--- src/rtl/game_pkg.sv ---
`default_nettype none
// ============================================================================
// game_pkg : shared game-flow state encoding, key codes and timing defaults
// Rev 1.0
// ============================================================================
package game_pkg;

   typedef enum logic [2:0] {
      ST_START     = 3'd0,
      ST_COUNTDOWN = 3'd1,
      ST_PLAY      = 3'd2,
      ST_PAUSE     = 3'd3,
      ST_RESULT    = 3'd4
   } game_state_t;

   localparam logic [7:0] KEY_SPACE = 8'h2C;
   localparam logic [7:0] KEY_ESC   = 8'h29;

   localparam int DEF_FRAMES_PER_SEC = 60;
   localparam int DEF_COUNT_SECS     = 3;
   localparam int DEF_RESULT_HOLD    = 120;

endpackage
`default_nettype wire

--- src/rtl/key_edge.sv ---
`default_nettype none
// ============================================================================
// key_edge : keycode register plus press detection for one key
// Rev 1.0
// ============================================================================
module key_edge #(
   parameter logic [7:0] KEY = 8'h00
) (
   input  logic       clk,
   input  logic       rst_n,
   input  logic [7:0] i_keycode,
   output logic       o_press
);

   logic [7:0] r_prev;

   // Reset clears the history so a key held through reset release still reports a press.
   always_ff @(posedge clk or negedge rst_n) begin
      if (!rst_n) begin
         r_prev <= 8'h00;
      end else begin
         r_prev <= i_keycode;
      end
   end

   assign o_press = (i_keycode == KEY) && (r_prev != KEY);

endmodule
`default_nettype wire

--- src/rtl/game_flow_ctrl.sv ---
`default_nettype none
// ============================================================================
// game_flow_ctrl : start / countdown / play / pause / result sequencing
// Rev 1.0
// ============================================================================
module game_flow_ctrl
   import game_pkg::*;
#(
   parameter int FRAMES_PER_SEC = DEF_FRAMES_PER_SEC,
   parameter int COUNT_SECS     = DEF_COUNT_SECS,
   parameter int RESULT_HOLD    = DEF_RESULT_HOLD
) (
   input  logic        frame_clk,
   input  logic        Reset_n,
   input  logic [7:0]  keycode,
   input  logic [15:0] song_len,
   output logic        startscreen,
   output logic [1:0]  countdown_digit,
   output logic        playing,
   output logic        paused,
   output logic        result_screen,
   output logic [15:0] song_frame,
   output logic        score_clear
);

   localparam int CD_TOTAL = COUNT_SECS * FRAMES_PER_SEC;
   localparam int CD_W     = (CD_TOTAL > 1) ? $clog2(CD_TOTAL) : 1;
   localparam int HOLD_W   = $clog2(RESULT_HOLD + 1);

   localparam logic [CD_W-1:0]   c_CD_LOAD    = CD_W'(CD_TOTAL - 1);
   localparam logic [1:0]        c_DIGIT_LOAD = 2'(((CD_TOTAL - 1) / FRAMES_PER_SEC) + 1);
   localparam logic [HOLD_W-1:0] c_HOLD_MAX   = HOLD_W'(RESULT_HOLD);

   game_state_t       r_state;
   logic [CD_W-1:0]   r_cd;
   logic [HOLD_W-1:0] r_hold;
   logic [15:0]       r_len;
   logic              r_startscreen;
   logic [1:0]        r_digit;
   logic              r_playing;
   logic              r_paused;
   logic              r_result;
   logic [15:0]       r_song_frame;
   logic              r_score_clear;

   logic              w_press_space;
   logic              w_press_esc;
   logic [CD_W-1:0]   w_cd_dec;
   logic [1:0]        w_digit_next;
   logic              w_song_end;

   key_edge #(.KEY(KEY_SPACE)) u_key_space (
      .clk       (frame_clk),
      .rst_n     (Reset_n),
      .i_keycode (keycode),
      .o_press   (w_press_space)
   );

   key_edge #(.KEY(KEY_ESC)) u_key_esc (
      .clk       (frame_clk),
      .rst_n     (Reset_n),
      .i_keycode (keycode),
      .o_press   (w_press_esc)
   );

   assign w_cd_dec     = r_cd - CD_W'(1);
   assign w_digit_next = 2'((int'(w_cd_dec) / FRAMES_PER_SEC) + 1);
   // A zero-length song still plays one frame; otherwise end on the last frame index.
   assign w_song_end   = (r_len == 16'd0) || (r_song_frame == (r_len - 16'd1));

   always_ff @(posedge frame_clk or negedge Reset_n) begin
      if (!Reset_n) begin
         r_state       <= ST_START;
         r_cd          <= '0;
         r_hold        <= '0;
         r_len         <= 16'd0;
         r_startscreen <= 1'b1;
         r_digit       <= 2'd0;
         r_playing     <= 1'b0;
         r_paused      <= 1'b0;
         r_result      <= 1'b0;
         r_song_frame  <= 16'd0;
         r_score_clear <= 1'b0;
      end else begin
         r_score_clear <= 1'b0;
         case (r_state)
            ST_START: begin
               if (w_press_space) begin
                  r_state       <= ST_COUNTDOWN;
                  r_cd          <= c_CD_LOAD;
                  r_digit       <= c_DIGIT_LOAD;
                  r_startscreen <= 1'b0;
                  r_score_clear <= 1'b1;
               end
            end
            ST_COUNTDOWN: begin
               if (w_press_esc) begin
                  r_state       <= ST_START;
                  r_cd          <= '0;
                  r_digit       <= 2'd0;
                  r_startscreen <= 1'b1;
               end else if (r_cd == '0) begin
                  r_state      <= ST_PLAY;
                  r_digit      <= 2'd0;
                  r_playing    <= 1'b1;
                  r_song_frame <= 16'd0;
                  r_len        <= song_len;
               end else begin
                  r_cd    <= w_cd_dec;
                  r_digit <= w_digit_next;
               end
            end
            ST_PLAY: begin
               // Song end takes priority over a simultaneous pause request.
               if (w_song_end) begin
                  r_state   <= ST_RESULT;
                  r_playing <= 1'b0;
                  r_result  <= 1'b1;
                  r_hold    <= '0;
               end else if (w_press_esc) begin
                  r_state   <= ST_PAUSE;
                  r_playing <= 1'b0;
                  r_paused  <= 1'b1;
               end else if (r_song_frame != 16'hFFFF) begin
                  r_song_frame <= r_song_frame + 16'd1;
               end
            end
            ST_PAUSE: begin
               if (w_press_esc || w_press_space) begin
                  r_state   <= ST_PLAY;
                  r_paused  <= 1'b0;
                  r_playing <= 1'b1;
               end
            end
            ST_RESULT: begin
               if (w_press_space && (r_hold == c_HOLD_MAX)) begin
                  r_state       <= ST_START;
                  r_result      <= 1'b0;
                  r_startscreen <= 1'b1;
                  r_score_clear <= 1'b1;
                  r_song_frame  <= 16'd0;
                  r_hold        <= '0;
               end else if (r_hold != c_HOLD_MAX) begin
                  r_hold <= r_hold + HOLD_W'(1);
               end
            end
            default: begin
               r_state       <= ST_START;
               r_cd          <= '0;
               r_hold        <= '0;
               r_startscreen <= 1'b1;
               r_digit       <= 2'd0;
               r_playing     <= 1'b0;
               r_paused      <= 1'b0;
               r_result      <= 1'b0;
               r_song_frame  <= 16'd0;
            end
         endcase
      end
   end

   assign startscreen     = r_startscreen;
   assign countdown_digit = r_digit;
   assign playing         = r_playing;
   assign paused          = r_paused;
   assign result_screen   = r_result;
   assign song_frame      = r_song_frame;
   assign score_clear     = r_score_clear;

endmodule
`default_nettype wire

--- config.mk ---
export PLATFORM = ihp-sg13g2
export DESIGN_NAME = game_flow_ctrl
export DESIGN_NICKNAME = d
export VERILOG_FILES = /design/src/rtl/game_pkg.sv /design/src/rtl/key_edge.sv /design/src/rtl/game_flow_ctrl.sv
export SDC_FILE = /design/constraint.sdc
export NUM_CORES = 1
export LEC_CHECK = 0
export BUFFER_PORTS_ARGS = -buffer_cell sg13g2_buf_2
export CAP_MARGIN = 25
export CORE_ASPECT_RATIO = 1.25
export CORE_MARGIN = 20
export CORE_UTILIZATION = 35
export CTS_CLUSTER_DIAMETER = 40
export CTS_CLUSTER_SIZE = 7
export DETAILED_ROUTE_END_ITERATION = 8
export SYNTH_ARGS = -nofsm -noshare
export SYNTH_HDL_FRONTEND = slang
export SYNTH_SLANG_ARGS = --single-unit
--- constraint.sdc ---
create_clock -name frame_clk -period 1.9 [get_ports frame_clk]
set_input_delay 0.38 -clock frame_clk [delete_from_list [all_inputs] [get_ports frame_clk]]
set_output_delay 0.38 -clock frame_clk [all_outputs]
set_load 0.01 [all_outputs]
--- ihp-sg13g2_excerpts/config.mk ---
# Some lines of ihp-sg13g2/config.mk
# The design's config.mk overrides what is set with ?=.
export DONT_USE_CELLS += \
sg13g2_lgcp_1 \
sg13g2_sighold \
sg13g2_slgcp_1 \
sg13g2_dfrbp_2
export CORE_MARGIN ?= 17.5
export PLACE_DENSITY ?= 0.65
export MIN_ROUTING_LAYER    ?= Metal2
export MAX_ROUTING_LAYER    ?= Metal5
--- ihp-sg13g2_excerpts/tech.lef ---
# Some lines of ihp-sg13g2/lef/sg13g2_tech.lef
LAYER Metal2
  TYPE ROUTING ;
  DIRECTION VERTICAL ;
  PITCH 0.48 ;
  WIDTH 0.20 ;
END Metal2
LAYER Metal3
  TYPE ROUTING ;
  DIRECTION HORIZONTAL ;
  PITCH 0.42 ;
  WIDTH 0.20 ;
END Metal3
LAYER Metal4
  TYPE ROUTING ;
  DIRECTION VERTICAL ;
  PITCH 0.48 ;
  WIDTH 0.20 ;
END Metal4
LAYER Metal5
  TYPE ROUTING ;
  DIRECTION HORIZONTAL ;
  PITCH 0.42 ;
  WIDTH 0.20 ;
END Metal5
# Some lines of ihp-sg13g2/lef/sg13g2_stdcell.lef
SITE CoreSite
  CLASS CORE ;
  SIZE 0.48 BY 3.78 ;
END CoreSite
--- ihp-sg13g2_excerpts/setRC.tcl ---
# Some lines of ihp-sg13g2/setRC.tcl
# Resistance in kohm and capacitance in pF, per um of wire. Final timing uses extracted values instead.
set_layer_rc -layer Metal2 -resistance 2.53519E-03 -capacitance 1.69121E-04
set_layer_rc -layer Metal3 -resistance 1.54329E-03 -capacitance 1.82832E-04
set_layer_rc -layer Metal4 -resistance 6.31424E-04 -capacitance 1.66454E-04
set_layer_rc -layer Metal5 -resistance 6.84051E-04 -capacitance 8.57431E-05
set_wire_rc -signal -resistance 2.07259E-03 -capacitance 1.73072E-04
set_wire_rc -clock -resistance 2.48603E-03 -capacitance 1.44812E-04
--- ihp-sg13g2_excerpts/cells.lib ---
/* Excerpt of the cell library that the flow read, with its values unchanged. Cells: for some kinds
   of gate, the type with the most total area after synthesis (run 1). Some cells of the worst setup
   path after layout (run 1) are included. Delay tables are given for some arcs of that path, cut to
   the rows and columns near its slews and loads. Of an arc's conditions, only those that set its
   delay on the path are kept. The other tables are samples, cut to their first index points.
   Everything else is left out. */
/* ihp-sg13g2/lib/sg13g2_stdcell_typ_1p20V_25C.lib */
library (sg13g2_stdcell_typ_1p20V_25C) {
  delay_model : table_lookup;
  capacitive_load_unit (1,pf);
  leakage_power_unit : "1pW";
  time_unit : "1ns";
  voltage_unit : "1V";
  input_threshold_pct_fall : 50;
  input_threshold_pct_rise : 50;
  nom_temperature : 25;
  nom_voltage : 1.2;
  output_threshold_pct_fall : 50;
  output_threshold_pct_rise : 50;
  slew_lower_threshold_pct_fall : 20;
  slew_lower_threshold_pct_rise : 20;
  slew_upper_threshold_pct_fall : 80;
  slew_upper_threshold_pct_rise : 80;
  operating_conditions (sg13g2_stdcell_typ_1p20V_25C) {
    process : 1;
    temperature : 25;
    voltage : 1.2;
  }
  lu_table_template (TIMING_DELAY_7x7ds1) {
    variable_1 : input_net_transition;
    variable_2 : total_output_net_capacitance;
  }
  power_lut_template (passive_POWER_7x1ds1) {
    variable_1 : input_transition_time;
  }
  cell (sg13g2_a22oi_1) {
    area : 10.8486;
    pin (Y) {
      direction : "output";
      function : "!((A1*A2)+(B1*B2))";
      timing () {
        related_pin : "B1";
        timing_sense : negative_unate;
        timing_type : combinational;
        when : "(A1 * !A2)";
        cell_rise (TIMING_DELAY_7x7ds1) {
          index_1 ("0.0186, 0.0966, 0.174");
          index_2 ("0.001, 0.0234, 0.039");
          values ( \
            "0.0570122, 0.189285, 0.279486", \
            "0.0875936, 0.225227, 0.315707", \
            "0.108453, 0.259634, 0.350844" \
          );
        }
      }
    }
    pin (A1) {
      direction : "input";
      capacitance : 0.00310361;
    }
    pin (A2) {
      direction : "input";
      capacitance : 0.00309569;
    }
    pin (B1) {
      direction : "input";
      capacitance : 0.00303787;
    }
    pin (B2) {
      direction : "input";
      capacitance : 0.00301539;
    }
  }
  cell (sg13g2_and3_1) {
    area : 12.7008;
    pin (X) {
      direction : "output";
      function : "(A*B*C)";
      timing () {
        related_pin : "B";
        timing_sense : positive_unate;
        timing_type : combinational;
        cell_fall (TIMING_DELAY_7x7ds1) {
          index_1 ("0.0186, 0.0966");
          index_2 ("0.001, 0.0234");
          values ( \
            "0.0656577, 0.1233", \
            "0.102498, 0.161188" \
          );
        }
      }
    }
    pin (A) {
      direction : "input";
      capacitance : 0.00253572;
    }
    pin (B) {
      direction : "input";
      capacitance : 0.00251441;
    }
    pin (C) {
      direction : "input";
      capacitance : 0.00252248;
    }
  }
  cell (sg13g2_dfrbpq_1) {
    area : 48.9888;
    cell_leakage_power : 510.516;
    pin (Q) {
      direction : "output";
      function : "IQ";
      timing () {
        related_pin : "CLK";
        timing_sense : non_unate;
        timing_type : rising_edge;
        cell_fall (TIMING_DELAY_7x7ds1) {
          index_1 ("0.0186, 0.0966");
          index_2 ("0.001, 0.0234, 0.039");
          values ( \
            "0.154285, 0.209118, 0.243731", \
            "0.191894, 0.246853, 0.281603" \
          );
        }
      }
    }
    pin (CLK) {
      direction : "input";
      capacitance : 0.00276968;
      internal_power () {
        rise_power (passive_POWER_7x1ds1) {
          index_1 ("0.0186, 0.0966");
          values ( \
            "0.0110468, 0.0106605" \
          );
        }
      }
    }
    pin (D) {
      direction : "input";
      capacitance : 0.00141962;
    }
    pin (RESET_B) {
      direction : "input";
      capacitance : 0.00508666;
    }
    ff (IQ,IQN) {
      clear : "RESET_B'";
      clocked_on : "CLK";
      next_state : "D";
    }
  }
  cell (sg13g2_mux2_1) {
    area : 18.144;
    cell_leakage_power : 246.339;
    pin (X) {
      direction : "output";
      function : "(!S*A0)+(S*A1)";
    }
    pin (A0) {
      direction : "input";
      capacitance : 0.00278055;
    }
    pin (A1) {
      direction : "input";
      capacitance : 0.00288461;
    }
    pin (S) {
      direction : "input";
      capacitance : 0.00505031;
    }
  }
  cell (sg13g2_nand2_1) {
    area : 7.2576;
    cell_leakage_power : 81.2456;
    pin (Y) {
      direction : "output";
      function : "!(A*B)";
    }
    pin (A) {
      direction : "input";
      capacitance : 0.00288593;
    }
    pin (B) {
      direction : "input";
      capacitance : 0.00297812;
    }
  }
  cell (sg13g2_nor2_1) {
    area : 7.2576;
    cell_leakage_power : 82.9235;
    pin (Y) {
      direction : "output";
      function : "!(A+B)";
    }
    pin (A) {
      direction : "input";
      capacitance : 0.00304068;
    }
    pin (B) {
      direction : "input";
      capacitance : 0.00291906;
    }
  }
  cell (sg13g2_o21ai_1) {
    area : 9.072;
    cell_leakage_power : 126.64;
    pin (Y) {
      direction : "output";
      function : "!((A1+A2)*B1)";
    }
    pin (A1) {
      direction : "input";
      capacitance : 0.00337155;
    }
    pin (A2) {
      direction : "input";
      capacitance : 0.0033406;
    }
    pin (B1) {
      direction : "input";
      capacitance : 0.00320963;
    }
  }
  cell (sg13g2_or4_1) {
    area : 14.5152;
    pin (X) {
      direction : "output";
      function : "(A+B+C+D)";
      timing () {
        related_pin : "C";
        timing_sense : positive_unate;
        timing_type : combinational;
        cell_fall (TIMING_DELAY_7x7ds1) {
          index_1 ("0.0186, 0.0966, 0.174, 0.3294");
          index_2 ("0.001, 0.0234, 0.039");
          values ( \
            "0.166238, 0.252877, 0.294672", \
            "0.191865, 0.279143, 0.320768", \
            "0.213231, 0.301363, 0.343039", \
            "0.247228, 0.338341, 0.380683" \
          );
        }
      }
    }
    pin (A) {
      direction : "input";
      capacitance : 0.00258785;
    }
    pin (B) {
      direction : "input";
      capacitance : 0.00249715;
    }
    pin (C) {
      direction : "input";
      capacitance : 0.00246439;
    }
    pin (D) {
      direction : "input";
      capacitance : 0.00238229;
    }
  }
}
Cells and area after synthesis (run 1), for the excerpt's cell types
cells by type
  cell                           number  area of all instances (um^2)
  dfrbpq_1                       65      3184.3
  o21ai_1                        41      372.0
  nand2_1                        49      355.6
  mux2_1                         18      326.6
  nor2_1                         38      275.8
  a22oi_1                        20      217.0
  or4_1                          12      174.2
  and3_1                         3       38.1
  types not in the excerpt (24)  241     2371.4
  total                          487     7314.9

Slew, load and delay along the final worst setup path (run 1)
Loads are pin plus wire capacitance. Wire resistance can move a delay away from a plain table lookup.

launch
  kind = register to register
  clock arrival at the launching flip-flop = 0.2871 ns

arcs
  cell      pins      edges         wire delay to the input (ns)  slew at the input (ns)  fanout  load (pF)  arc delay (ns)  output arrival (ns)
  dfrbpq_1  CLK -> Q  rise -> fall  0.0000                        0.0271                  4       0.0175     0.1987          0.4858
  or4_1     C -> X    fall -> fall  0.0001                        0.0616                  7       0.0363     0.3013          0.7872
  or4_1     C -> X    fall -> fall  0.0008                        0.1419                  3       0.0131     0.2516          1.0397
  and3_1    B -> X    fall -> fall  0.0001                        0.0743                  1       0.0048     0.1018          1.1416
  o21ai_1   A1 -> Y   fall -> rise  0.0000                        0.0280                  1       0.0044     0.0939          1.2355
  a22oi_1   B1 -> Y   rise -> fall  0.0000                        0.0811                  2       0.0085     0.0941          1.3296
  a22oi_1   B1 -> Y   fall -> rise  0.0001                        0.0818                  5       0.0237     0.2198          1.5494
  buf_1     A -> X    rise -> rise  0.0003                        0.2277                  6       0.0258     0.1882          1.7380
  nand2_1   B -> Y    rise -> fall  0.0004                        0.1121                  1       0.0045     0.0794          1.8178
  a221oi_1  B2 -> Y   fall -> rise  0.0000                        0.0529                  1       0.0022     0.1311          1.9489

at the end point
  arrival time = 1.9489 ns
  data required time = 2.0573 ns
  path slack = 0.1084 ns

==> run_summary.xml, run 1 <==
<?xml version="1.0" encoding="UTF-8"?>
<metrics>
  <group name="outcome">
    <metric name="outcome" unit="">finished with violations</metric>
    <metric name="failed_checks" unit="">fanout limit</metric>
  </group>
  <group name="drt">
    <metric name="metal3RoutedLength" unit="mm">5.91</metric>
    <metric name="avgViaCountPerCell" unit="">6.36</metric>
    <metric name="vias" unit="">3683</metric>
    <metric name="routed-wl-metal4" unit="um">537</metric>
    <metric name="postRouteAntennaNets" unit="">0</metric>
    <metric name="drt_first_pass_iters" unit="">4</metric>
    <metric name="routed_wire_length_per_instance" unit="um">25.7</metric>
    <metric name="wl_metal2" unit="mm">8.42</metric>
    <metric name="route.detailed.drc" unit="">0</metric>
    <metric name="postRouteWirelength" unit="mm">14.9</metric>
    <metric name="dr.first_iter.drc_count" unit="">187</metric>
  </group>
  <group name="logic_synthesis">
    <metric name="synth_nets" unit="">513</metric>
    <metric name="ys_ff_latch" unit="">65</metric>
    <metric name="ys_warn_count" unit="">1</metric>
    <metric name="synth.yosys.seq_area_share" unit="%">43.5</metric>
    <metric name="postSynthCellCount" unit="">487</metric>
    <metric name="syn_area_per_cell" unit="um2">15.0</metric>
    <metric name="ys_dominant_reg_cell" unit="">sg13g2_dfrbpq_1</metric>
    <metric name="yosysUniqueCellTypes" unit="">32</metric>
    <metric name="area_of_the_mapped_netlist" unit="mm2">0.00732</metric>
  </group>
  <group name="die">
    <metric name="die_h" unit="um">202</metric>
    <metric name="design.die.area" unit="mm2">0.0341</metric>
    <metric name="initial_core_util" unit="%">35.7</metric>
    <metric name="num_io_pins" unit="">49</metric>
    <metric name="placement_rows" unit="">42</metric>
    <metric name="taps" unit="">0</metric>
    <metric name="core_area" unit="mm2">0.0205</metric>
    <metric name="die_w" unit="um">169</metric>
  </group>
  <group name="final_layout">
    <metric name="fin_cells" unit="">579</metric>
    <metric name="final_layout_size_suffix_gt1_share" unit="%">13.1</metric>
    <metric name="postLayoutCellArea" unit="mm2">0.00859</metric>
    <metric name="synthToLayoutAreaGrowth" unit="%">17.4</metric>
    <metric name="final_net_count" unit="">592</metric>
    <metric name="antenna-diode-count" unit="">0</metric>
  </group>
  <group name="sta">
    <metric name="max_freq" unit="MHz">558</metric>
    <metric name="min_period" unit="ps">1790</metric>
    <metric name="drv_fanout" unit="">1</metric>
    <metric name="setup_viol" unit="">0</metric>
    <metric name="tightest_slew" unit="ps">313</metric>
    <metric name="finClkSkew" unit="ps">11.4</metric>
    <metric name="finalHoldViolations" unit="">0</metric>
    <metric name="whs" unit="ps">176</metric>
    <metric name="relSlewSlack" unit="%">87.5</metric>
    <metric name="totalNegativeSetupSlack" unit="ps">0</metric>
    <metric name="post_route_clock_period_utilization" unit="%">94.3</metric>
    <metric name="maxSlewViolCount" unit="">0</metric>
  </group>
  <group name="clock_tree">
    <metric name="cts.root.buffer_cell" unit="">sg13g2_buf_8</metric>
    <metric name="tritoncts.num_buffers" unit="">17</metric>
    <metric name="htree_levels" unit="">4</metric>
    <metric name="cts_num_sinks" unit="">65</metric>
    <metric name="clkLatencyLatePin" unit="ps">300</metric>
    <metric name="post_cts_hold_buffer_count" unit="">0</metric>
    <metric name="path_clk_slew" unit="ps">30</metric>
    <metric name="cts_buffer_depth" unit="">2</metric>
    <metric name="cts_tree" unit="">done</metric>
  </group>
  <group name="power">
    <metric name="total_leakage_power" unit="nW">790</metric>
    <metric name="max-vdd-ir-drop" unit="mV">19.4</metric>
    <metric name="total_chip_power" unit="W">0.00601</metric>
    <metric name="power.density_cell_area" unit="mW/mm2">699</metric>
  </group>
  <group name="worst_setup_path">
    <metric name="timing.critical_path.slowest_cell_delay" unit="ps">300</metric>
    <metric name="timing.setup.critical_path_class" unit="">flop to flop</metric>
    <metric name="cp.arrival" unit="ps">1950</metric>
    <metric name="cpLargestDelayFamily" unit="">simple AND/OR/NAND/NOR gates</metric>
    <metric name="worst_ep_required_time" unit="ps">2060</metric>
    <metric name="crit_chain" unit="">or4_1, or4_1, and3_1, o21ai_1, a22oi_1, a22oi_1, buf_1, nand2_1, a221oi_1</metric>
    <metric name="cp_num_buf_inv" unit="">1</metric>
    <metric name="cp-start-kind" unit="">flop</metric>
    <metric name="worst-r2r-cell-count" unit="">9</metric>
    <metric name="critPathCaptureType" unit="">flop</metric>
    <metric name="critical_path.slowest_cell" unit="">sg13g2_or4_1</metric>
    <metric name="worst-path-max-fanout" unit="">7</metric>
    <metric name="critical_path_depth" unit="">9</metric>
  </group>
  <group name="grt">
    <metric name="globalRoute.totalOverflow" unit="">0</metric>
    <metric name="grt_pass1_vias" unit="">3697</metric>
    <metric name="groute.usage.overall" unit="%">6.03</metric>
    <metric name="grt_first_pass_wirelength" unit="mm">23.7</metric>
    <metric name="antenna_found_initial" unit="">0</metric>
    <metric name="grt_start_max_net_pins" unit="">17</metric>
  </group>
  <group name="placed_design">
    <metric name="dpl.cell_count" unit="">543</metric>
    <metric name="place.detailed.hpwl" unit="mm">11.5</metric>
    <metric name="gp_routability_congestion" unit="">0.494</metric>
    <metric name="numPortBuffers" unit="">48</metric>
    <metric name="dpl-instance-area" unit="mm2">0.00772</metric>
  </group>
  <group name="run">
    <metric name="max_capacitance_violation_count" unit="">0</metric>
  </group>
  <group name="hold_path">
    <metric name="min_path_type" unit="">input port to flop</metric>
    <metric name="min_delay_path_depth" unit="">1</metric>
  </group>
</metrics>
[repair_timing]
item | 4_1_cts | 5_1_grt
resized for setup | 0 | 4
endpoints found under the hold margin | 0 | 0
setup buffers | 0 | 4
setup endpoints to repair | 0 | 24
[cell usage in the layout (no fill, tap or decap), drive strengths merged, types with 6 or more instances in the layout]
cell and n:
a21o 18, a21oi 24, a22oi 20, and2 13, buf 118, dfrbpq 65
inv 43, mux2 18, nand2 49, nand2b 15, nand3 18, nand4 10
nor2 38, nor2b 17, nor3 13, nor4 6, o21ai 41, or2 10
or4 12, xnor2 8
[final cells by class]
type	count	area [um2]
Fill cell	1279	11900
Sequential cell	65	3180
Clock inverter	15	81.6
Clock buffer	17	749
Timing Repair Buffer	101	846
Inverter	28	152
Multi-Input combinational cell	353	3580
[cell usage after synthesis (all sizes together), types with 4 or more instances]
| cell type | n | share of area (%) |
|---|---|---|
| dfrbpq | 65 | 44 |
| nand2 | 49 | 4.9 |
| buf | 41 | 5.5 |
| o21ai | 41 | 5.1 |
| nor2 | 38 | 3.8 |
| inv | 28 | 2.1 |
| a21oi | 24 | 3.1 |
| a22oi | 20 | 3.0 |
| a21o | 18 | 3.1 |
| mux2 | 18 | 4.5 |
| nand3 | 18 | 2.2 |
| nor2b | 17 | 2.1 |
| nand2b | 15 | 1.9 |
| and2 | 13 | 1.6 |
| nor3 | 13 | 1.7 |
| or4 | 12 | 2.4 |
| nand4 | 10 | 1.5 |
| or2 | 10 | 1.2 |
| xnor2 | 8 | 1.6 |
| nor4 | 6 | 1.0 |
| a221oi | 5 | 0.99 |
| nand3b | 5 | 0.87 |
| and4 | 4 | 0.79 |
| xor2 | 4 | 0.79 |
[logic make-up after synthesis]
group,after synthesis,synth area share (%)
flip-flops,65,43.5
buffers and inverters,69,7.57
XOR/XNOR,12,2.38
AND/OR/NAND/NOR,215,26.8
multiplexers,18,4.46
AO/OA/AOI/OAI,108,15.2
[metrics by stage]
| step | util (%) | setup WS (ps) |
|---|---|---|
| after detailed placement | 37.7 | 10.3 |
| after CTS | 41.7 | 26.6 |
| after floorplan | - | 238 |
| final | 41.9 | 108 |
| after global placement | 37.7 | 88.7 |
| after global routing | 41.9 | -13.4 |
[routing by layer]
metal,global-route usage (%),vias to the layer above,part of all wire (%)
Metal1,-,1908,-
Metal4,0,2,3.6
Metal3,8.61,104,40
Metal2,16.4,1669,57
Metal5,0,-,0.020
[worst register-to-register path: stages (launching register included)]
cell and delay, ps:
sg13g2_dfrbpq_1 200, sg13g2_or4_1 300, sg13g2_or4_1 250, sg13g2_and3_1 100
sg13g2_o21ai_1 90, sg13g2_a22oi_1 90, sg13g2_a22oi_1 220, sg13g2_buf_1 190
sg13g2_nand2_1 80, sg13g2_a221oi_1 130
[flip-flops by register name (all words and copies together) (netlist names)]
register and count:
playing 1, u_key_esc.r_prev 8, song_frame 16, startscreen 1, r_len 16, score_clear 1
paused 1, result_screen 1, countdown_digit 2, r_state 3, r_hold 7, r_cd 8
[power by group]
| group | total (W) | switching [W] | internal, W |
|---|---|---|---|
| Clock | 0.00180 | 0.000523 | 0.00128 |
| Combinational | 0.00165 | 0.000934 | 0.000720 |
| Sequential | 0.00255 | 0.000236 | 0.00231 |
[final timing paths]
| path | start | to | slack (ps) |
|---|---|---|---|
| worst min-delay path | keycode[5] | u_key_esc.r_prev[5]$_DFF_PN0_ | 180 |
| max in group asynchronous | Reset_n | r_cd[7]$_DFFE_PN0P_ | 1030 |
| min in group asynchronous | Reset_n | r_len[6]$_DFFE_PN0P_ | 330 |
| worst max register to register | r_len[3]$_DFFE_PN0P_ | playing$_DFFE_PN0P_ | 110 |
| worst max-delay path | r_len[3]$_DFFE_PN0P_ | playing$_DFFE_PN0P_ | 110 |
| worst min register to register | startscreen$_DFFE_PN1P_ | startscreen$_DFFE_PN1P_ | 290 |
Power figures use the tool's default switching activity.
==> inputs of run 2 (changes only) <==
--- a/config.mk
+++ b/config.mk
@@ -13,6 +13,7 @@
 export CTS_CLUSTER_DIAMETER = 40
 export CTS_CLUSTER_SIZE = 7
 export DETAILED_ROUTE_END_ITERATION = 8
+export SETUP_SLACK_MARGIN = 0.4
 export SYNTH_ARGS = -nofsm -noshare
 export SYNTH_HDL_FRONTEND = slang
 export SYNTH_SLANG_ARGS = --single-unit
==> run_summary.xml, run 2 (synthesis gave the netlist of run 1 again) <==
<?xml version="1.0" encoding="UTF-8"?>
<metrics>
  <group name="outcome">
    <metric name="outcome" unit="">finished with violations</metric>
    <metric name="failed_checks" unit="">fanout limit</metric>
  </group>
  <group name="placed_design">
    <metric name="place.detailed.hpwl" unit="mm">11.4</metric>
    <metric name="dpl.cell_count" unit="">545</metric>
    <metric name="numPortBuffers" unit="">48</metric>
    <metric name="gp_routability_congestion" unit="">0.493</metric>
    <metric name="dpl-instance-area" unit="mm2">0.00775</metric>
  </group>
  <group name="worst_setup_path">
    <metric name="timing.setup.critical_path_class" unit="">flop to flop</metric>
    <metric name="worst-r2r-cell-count" unit="">10</metric>
    <metric name="worst_ep_required_time" unit="ps">2070</metric>
    <metric name="cp.arrival" unit="ps">1990</metric>
    <metric name="critPathCaptureType" unit="">flop</metric>
    <metric name="timing.critical_path.slowest_cell_delay" unit="ps">280</metric>
    <metric name="cpLargestDelayFamily" unit="">simple AND/OR/NAND/NOR gates</metric>
    <metric name="ff2ff_setup_slack" unit="ps">80</metric>
    <metric name="cp_num_buf_inv" unit="">2</metric>
    <metric name="crit_chain" unit="">or4_1, or3_1, or4_1, nand4_1, and4_1, a22oi_1, buf_1, o21ai_1, buf_2, o21ai_1</metric>
    <metric name="cp-start-kind" unit="">flop</metric>
    <metric name="crit-reg2reg-capture" unit="">r_hold[0]$_DFFE_PN0P_</metric>
    <metric name="rr_startpoint" unit="">r_len[5]$_DFFE_PN0P_</metric>
    <metric name="worst-path-max-fanout" unit="">6</metric>
    <metric name="critical_path.slowest_cell" unit="">sg13g2_or4_1</metric>
  </group>
  <group name="power">
    <metric name="clock_power_share" unit="%">29.5</metric>
    <metric name="p_comb_share" unit="%">28.9</metric>
    <metric name="total_leakage_power" unit="nW">770</metric>
    <metric name="power.switching" unit="W">0.00174</metric>
    <metric name="max-vdd-ir-drop" unit="mV">6.36</metric>
    <metric name="power.density_cell_area" unit="mW/mm2">688</metric>
    <metric name="power.share.switching" unit="%">28.3</metric>
    <metric name="p_int" unit="W">0.00440</metric>
    <metric name="pwr-share-seq" unit="%">41.6</metric>
    <metric name="total_chip_power" unit="W">0.00614</metric>
  </group>
  <group name="die">
    <metric name="taps" unit="">0</metric>
    <metric name="num_io_pins" unit="">49</metric>
    <metric name="placement_rows" unit="">42</metric>
    <metric name="die_w" unit="um">169</metric>
    <metric name="core_area" unit="mm2">0.0205</metric>
    <metric name="design.die.area" unit="mm2">0.0341</metric>
    <metric name="initial_core_util" unit="%">35.7</metric>
    <metric name="die_h" unit="um">202</metric>
  </group>
  <group name="final_layout">
    <metric name="final_net_count" unit="">614</metric>
    <metric name="layout.core_utilization" unit="%">43.5</metric>
    <metric name="synthToLayoutAreaGrowth" unit="%">21.9</metric>
    <metric name="num-fill-cells" unit="">1277</metric>
    <metric name="fin_cells" unit="">601</metric>
    <metric name="postLayoutCellArea" unit="mm2">0.00892</metric>
    <metric name="antenna-diode-count" unit="">0</metric>
    <metric name="mostFrequentLayoutCells" unit="">sg13g2_dfrbpq_1 (61), sg13g2_buf_1 (61), sg13g2_buf_2 (57)</metric>
    <metric name="final_layout_size_suffix_gt1_share" unit="%">17.0</metric>
  </group>
  <group name="hold_path">
    <metric name="min_delay_path_depth" unit="">1</metric>
    <metric name="min_path_type" unit="">input port to flop</metric>
    <metric name="terminating_pin_of_the_worst_hold_path" unit="">u_key_esc.r_prev[5]$_DFF_PN0_</metric>
    <metric name="hold_path.startpoint" unit="">keycode[5]</metric>
  </group>
  <group name="drt">
    <metric name="metal3RoutedLength" unit="mm">6.05</metric>
    <metric name="vias" unit="">3723</metric>
    <metric name="wl_metal2" unit="mm">8.49</metric>
    <metric name="route.detailed.drc" unit="">0</metric>
    <metric name="routed-wl-metal4" unit="um">569</metric>
    <metric name="avgViaCountPerCell" unit="">6.19</metric>
    <metric name="drt_first_pass_iters" unit="">4</metric>
    <metric name="routed_wire_length_per_instance" unit="um">25.1</metric>
    <metric name="postRouteWirelength" unit="mm">15.1</metric>
    <metric name="dr.first_iter.drc_count" unit="">199</metric>
    <metric name="postRouteAntennaNets" unit="">0</metric>
  </group>
  <group name="sta">
    <metric name="finalHoldViolations" unit="">0</metric>
    <metric name="setup_viol" unit="">0</metric>
    <metric name="drv_fanout" unit="">1</metric>
    <metric name="finClkSkew" unit="ps">14.1</metric>
    <metric name="max_freq" unit="MHz">550</metric>
    <metric name="min_period" unit="ps">1820</metric>
    <metric name="post_route_clock_period_utilization" unit="%">95.7</metric>
    <metric name="grt_setup_unrepaired" unit="">true</metric>
    <metric name="tightest_slew" unit="ps">388</metric>
    <metric name="relSlewSlack" unit="%">84.5</metric>
    <metric name="maxSlewViolCount" unit="">0</metric>
  </group>
  <group name="clock_tree">
    <metric name="path_clk_slew" unit="ps">30</metric>
    <metric name="clkLatencyLatePin" unit="ps">300</metric>
    <metric name="cts_num_sinks" unit="">65</metric>
    <metric name="tritoncts.num_buffers" unit="">17</metric>
    <metric name="cts_tree" unit="">done</metric>
    <metric name="cts_buffer_depth" unit="">2</metric>
    <metric name="htree_levels" unit="">4</metric>
    <metric name="cts.root.buffer_cell" unit="">sg13g2_buf_8</metric>
  </group>
  <group name="grt">
    <metric name="groute.usage.overall" unit="%">6.04</metric>
    <metric name="grt_first_pass_wirelength" unit="mm">23.7</metric>
    <metric name="globalRoute.totalOverflow" unit="">0</metric>
    <metric name="grt_start_max_net_pins" unit="">17</metric>
    <metric name="grt_pass1_vias" unit="">3660</metric>
    <metric name="antenna_found_initial" unit="">0</metric>
  </group>
  <group name="run">
    <metric name="max_capacitance_violation_count" unit="">0</metric>
  </group>
</metrics>
==> run 2: cell types whose count changed in the layout (fill, tap and decap cells not counted), moves of 2 or more <==
cell / delta
sg13g2_buf_1: +16
sg13g2_buf_2: +3
sg13g2_buf_8: +3
sg13g2_dfrbpq_1: -4
sg13g2_dfrbpq_2: +4
sg13g2_nand2_1: -5
sg13g2_nand2_2: +5
sg13g2_nor2_1: -3
sg13g2_nor2_2: +3
sg13g2_nor2b_1: -2
sg13g2_nor2b_2: +2
sg13g2_nor3_1: -2
sg13g2_nor3_2: +2
==> run 2: per-layer routing <==
metal / part of all wire [%] / track usage [%] / up-vias
Metal1: - / - / 1956
Metal4: 3.8 / 0.158 / 0
Metal3: 40 / 8.67 / 84
Metal2: 56 / 16.2 / 1683
Metal5: 0 / 0 / -
==> run 2: layout make-up <==
type                    instances  area [um2]  area share, %
multi-input cells             353        3650           41.0
flip-flops and latches         65        3190           35.8
repair buffers                123        1090           12.2
clock buffers                  17         749           8.40
inverters                      28         152           1.71
clock inverters                15        81.6          0.916
==> run 2: power groups by stage <==
stage,registers (W),logic [W],clock network (W)
2_1_floorplan,0.00245,0.00136,0
3_3_place_gp,0.00256,0.00155,0
3_5_place_dp,0.00257,0.00158,0
4_1_cts,0.00255,0.00171,0.00184
5_1_grt,0.00260,0.00196,0.00189
6_report,0.00256,0.00177,0.00181
==> run 2: how the worst max path moves through the flow <==
| stage | cells past startpoint | startpoint | endpoint | slack (ps) |
|---|---|---|---|---|
| 6_report | 10 | r_len[5]$_DFFE_PN0P_ | r_hold[0]$_DFFE_PN0P_ | 80 |
| 5_1_grt | 11 | r_len[5]$_DFFE_PN0P_ | r_hold[2]$_DFFE_PN0P_ | -30 |
| 4_1_cts | 10 | r_len[3]$_DFFE_PN0P_ | song_frame[3]$_DFFE_PN0P_ | 140 |
| 3_5_place_dp | 9 | r_len[6]$_DFFE_PN0P_ | r_hold[2]$_DFFE_PN0P_ | 50 |
| 3_3_place_gp | 9 | r_len[3]$_DFFE_PN0P_ | r_hold[4]$_DFFE_PN0P_ | 110 |
| 2_1_floorplan | 12 | r_len[4]$_DFFE_PN0P_ | song_frame[0]$_DFFE_PN0P_ | 290 |
==> run 2: what timing repair did <==
action / in CTS / in global routing
hold buffers: 0 / 0
endpoints found under the setup margin: 47 / 48
cloned: 0 / 0
pin swaps: 33 / 24
gates resized for setup: 13 / 22
setup buffers: 13 / 11
==> run 2: per-stage QoR <==
stage               setup TNS, ps  worst slack, ps  hold WS, ps
global placement                0              112          285
finish                          0             81.1          186
global route                -99.7            -26.2          172
CTS                             0              142          168
floorplan                       0              289          262
detailed placement              0             49.7          290
==> inputs of run 3 (changes only) <==
--- a/config.mk
+++ b/config.mk
@@ -5,7 +5,6 @@
 export SDC_FILE = /design/constraint.sdc
 export NUM_CORES = 1
 export LEC_CHECK = 0
-export BUFFER_PORTS_ARGS = -buffer_cell sg13g2_buf_2
 export CAP_MARGIN = 25
 export CORE_ASPECT_RATIO = 1.25
 export CORE_MARGIN = 20
@@ -13,6 +12,7 @@
 export CTS_CLUSTER_DIAMETER = 40
 export CTS_CLUSTER_SIZE = 7
 export DETAILED_ROUTE_END_ITERATION = 8
+export DONT_BUFFER_PORTS = 1
 export SETUP_SLACK_MARGIN = 0.4
 export SYNTH_ARGS = -nofsm -noshare
 export SYNTH_HDL_FRONTEND = slang
==> run_summary.xml, run 3 (synthesis gave the netlist of run 1 again) <==
<?xml version="1.0" encoding="UTF-8"?>
<metrics>
  <group name="outcome">
    <metric name="outcome" unit="">finished with violations</metric>
    <metric name="failed_checks" unit="">fanout limit</metric>
  </group>
  <group name="worst_setup_path">
    <metric name="critPathCaptureType" unit="">flop</metric>
    <metric name="crit_chain" unit="">or4_1, buf_2, or3_1, or4_1, nand4_1, and4_1, a22oi_1, buf_2, o21ai_1, buf_2, a22oi_1</metric>
    <metric name="critical-path-top-cell-by-count" unit="">sg13g2_buf_2</metric>
    <metric name="worst-r2r-cell-count" unit="">11</metric>
    <metric name="crit-reg2reg-capture" unit="">r_hold[4]$_DFFE_PN0P_</metric>
    <metric name="cp-start-kind" unit="">flop</metric>
    <metric name="ff2ff_setup_slack" unit="ps">90</metric>
    <metric name="cp.arrival" unit="ps">1970</metric>
    <metric name="critical_path.slowest_cell" unit="">sg13g2_or4_1</metric>
    <metric name="worst_ep_required_time" unit="ps">2060</metric>
    <metric name="rr_startpoint" unit="">r_len[1]$_DFFE_PN0P_</metric>
    <metric name="timing.setup.critical_path_class" unit="">flop to flop</metric>
    <metric name="timing.critical_path.slowest_cell_delay" unit="ps">250</metric>
    <metric name="cp-endpoint" unit="">r_hold[4]$_DFFE_PN0P_</metric>
    <metric name="setup.worst_path.start" unit="">r_len[1]$_DFFE_PN0P_</metric>
    <metric name="worst-path-max-fanout" unit="">6</metric>
  </group>
  <group name="drt">
    <metric name="route.detailed.drc" unit="">0</metric>
    <metric name="avgViaCountPerCell" unit="">6.54</metric>
    <metric name="vias" unit="">3546</metric>
    <metric name="routed_wire_length_per_instance" unit="um">26.8</metric>
    <metric name="postRouteAntennaNets" unit="">0</metric>
    <metric name="postRouteWirelength" unit="mm">14.5</metric>
    <metric name="dr.first_iter.drc_count" unit="">215</metric>
    <metric name="drt_first_pass_iters" unit="">4</metric>
  </group>
  <group name="clock_tree">
    <metric name="path_clk_slew" unit="ps">30</metric>
    <metric name="cts_buffer_depth" unit="">2</metric>
    <metric name="cts_num_sinks" unit="">65</metric>
    <metric name="cts.root.buffer_cell" unit="">sg13g2_buf_8</metric>
    <metric name="post_cts_hold_buffer_count" unit="">0</metric>
    <metric name="tritoncts.num_buffers" unit="">17</metric>
    <metric name="cts_tree" unit="">done</metric>
    <metric name="clkLatencyLatePin" unit="ps">300</metric>
    <metric name="htree_levels" unit="">4</metric>
  </group>
  <group name="sta">
    <metric name="finClkSkew" unit="ps">19.8</metric>
    <metric name="whs" unit="ps">118</metric>
    <metric name="maxSlewViolCount" unit="">0</metric>
    <metric name="finalHoldViolations" unit="">0</metric>
    <metric name="setup_viol" unit="">0</metric>
    <metric name="drv_fanout" unit="">1</metric>
    <metric name="relSlewSlack" unit="%">84.5</metric>
    <metric name="post_route_clock_period_utilization" unit="%">95.3</metric>
    <metric name="min_period" unit="ps">1810</metric>
    <metric name="max_freq" unit="MHz">552</metric>
    <metric name="tightest_slew" unit="ps">388</metric>
    <metric name="grt_setup_unrepaired" unit="">true</metric>
  </group>
  <group name="final_layout">
    <metric name="synthToLayoutAreaGrowth" unit="%">14.5</metric>
    <metric name="antenna-diode-count" unit="">0</metric>
    <metric name="final_layout_size_suffix_gt1_share" unit="%">9.59</metric>
    <metric name="final_net_count" unit="">555</metric>
    <metric name="mostFrequentLayoutCells" unit="">sg13g2_dfrbpq_1 (63), sg13g2_nand2_1 (47), sg13g2_buf_1 (47)</metric>
    <metric name="layout.cells.most_common" unit="">sg13g2_dfrbpq_1</metric>
  </group>
  <group name="die">
    <metric name="num_io_pins" unit="">49</metric>
    <metric name="design.die.area" unit="mm2">0.0341</metric>
    <metric name="placement_rows" unit="">42</metric>
    <metric name="taps" unit="">0</metric>
    <metric name="die_h" unit="um">202</metric>
    <metric name="die_w" unit="um">169</metric>
    <metric name="initial_core_util" unit="%">35.7</metric>
    <metric name="core_area" unit="mm2">0.0205</metric>
  </group>
  <group name="grt">
    <metric name="grt_first_pass_wirelength" unit="mm">22.2</metric>
    <metric name="grt_pass1_vias" unit="">3408</metric>
    <metric name="globalRoute.totalOverflow" unit="">0</metric>
    <metric name="groute.usage.overall" unit="%">5.72</metric>
    <metric name="antenna_found_initial" unit="">0</metric>
    <metric name="grt_start_max_net_pins" unit="">66</metric>
  </group>
  <group name="placed_design">
    <metric name="numPortBuffers" unit="">0</metric>
    <metric name="gp_routability_congestion" unit="">0.495</metric>
    <metric name="place.detailed.hpwl" unit="mm">10.8</metric>
  </group>
  <group name="run">
    <metric name="max_capacitance_violation_count" unit="">0</metric>
  </group>
  <group name="power">
    <metric name="power.density_cell_area" unit="mW/mm2">729</metric>
    <metric name="max-vdd-ir-drop" unit="mV">7.06</metric>
    <metric name="total_chip_power" unit="W">0.00611</metric>
    <metric name="total_leakage_power" unit="nW">805</metric>
  </group>
  <group name="hold_path">
    <metric name="min_path_type" unit="">input port to flop</metric>
  </group>
</metrics>
==> run 3: cell type report <==
type | count | area [um2]
clock inverters | 15 | 81.6
flip-flops and latches | 65 | 3190
clock buffers | 17 | 749
repair buffers | 64 | 555
fillers | 1268 | 12100
inverters | 28 | 152
multi-input cells | 353 | 3650
==> run 3: through the flow <==
step	utilization [%]	TNS, ps	setup slack, ps	cell area, um2	cells
6_report	40.9	0	89.3	8380	542
5_1_grt	40.9	-588	-67.4	8380	542
4_1_cts	39.9	0	104	8170	529
3_5_place_dp	35.4	-9.63	-9.63	7260	491
3_3_place_gp	35.4	0	25.3	7260	491
2_1_floorplan	-	0	289	7340	487
==> run 3: worst max-delay path: cells and delay by family (launching register included) <==
kind | cells | cell delay (ps)
AOI/OAI and AO/OA | 3 | 290
and+or+nand+nor | 5 | 840
buffers and inverters | 3 | 380
DFF | 1 | 180
==> run 3: metal layers <==
layer	global-route usage (%)	wire, um	share of wire [%]
Metal2	15.1	8190	56
Metal3	8.43	5850	40
Metal4	0.0526	457	3.2
Metal5	0	5	0.034
==> run 3: what timing repair did <==
item	4_1_cts	5_1_grt
pin swaps	24	15
resized for setup	12	20
endpoints found under the setup margin	51	51
setup buffers	6	13
==> run 3: worst min-delay path by stage <==
| stage | from | endpoint | slack (ps) | cells past startpoint |
|---|---|---|---|---|
| 2_1_floorplan | startscreen$_DFFE_PN1P_ | startscreen$_DFFE_PN1P_ | 260 | 2 |
| 3_3_place_gp | startscreen$_DFFE_PN1P_ | startscreen$_DFFE_PN1P_ | 280 | 2 |
| 3_5_place_dp | startscreen$_DFFE_PN1P_ | startscreen$_DFFE_PN1P_ | 280 | 2 |
| 4_1_cts | keycode[4] | u_key_esc.r_prev[4]$_DFF_PN0_ | 110 | 0 |
| 5_1_grt | keycode[4] | u_key_esc.r_prev[4]$_DFF_PN0_ | 100 | 0 |
| 6_report | keycode[4] | u_key_esc.r_prev[4]$_DFF_PN0_ | 120 | 0 |
==> run 3: power breakdown <==
group          internal [W]  total [W]  switching [W]
Combinational      0.000806    0.00175       0.000945
Clock               0.00128    0.00180       0.000522
Sequential          0.00232    0.00255       0.000238
Total               0.00440    0.00611        0.00170
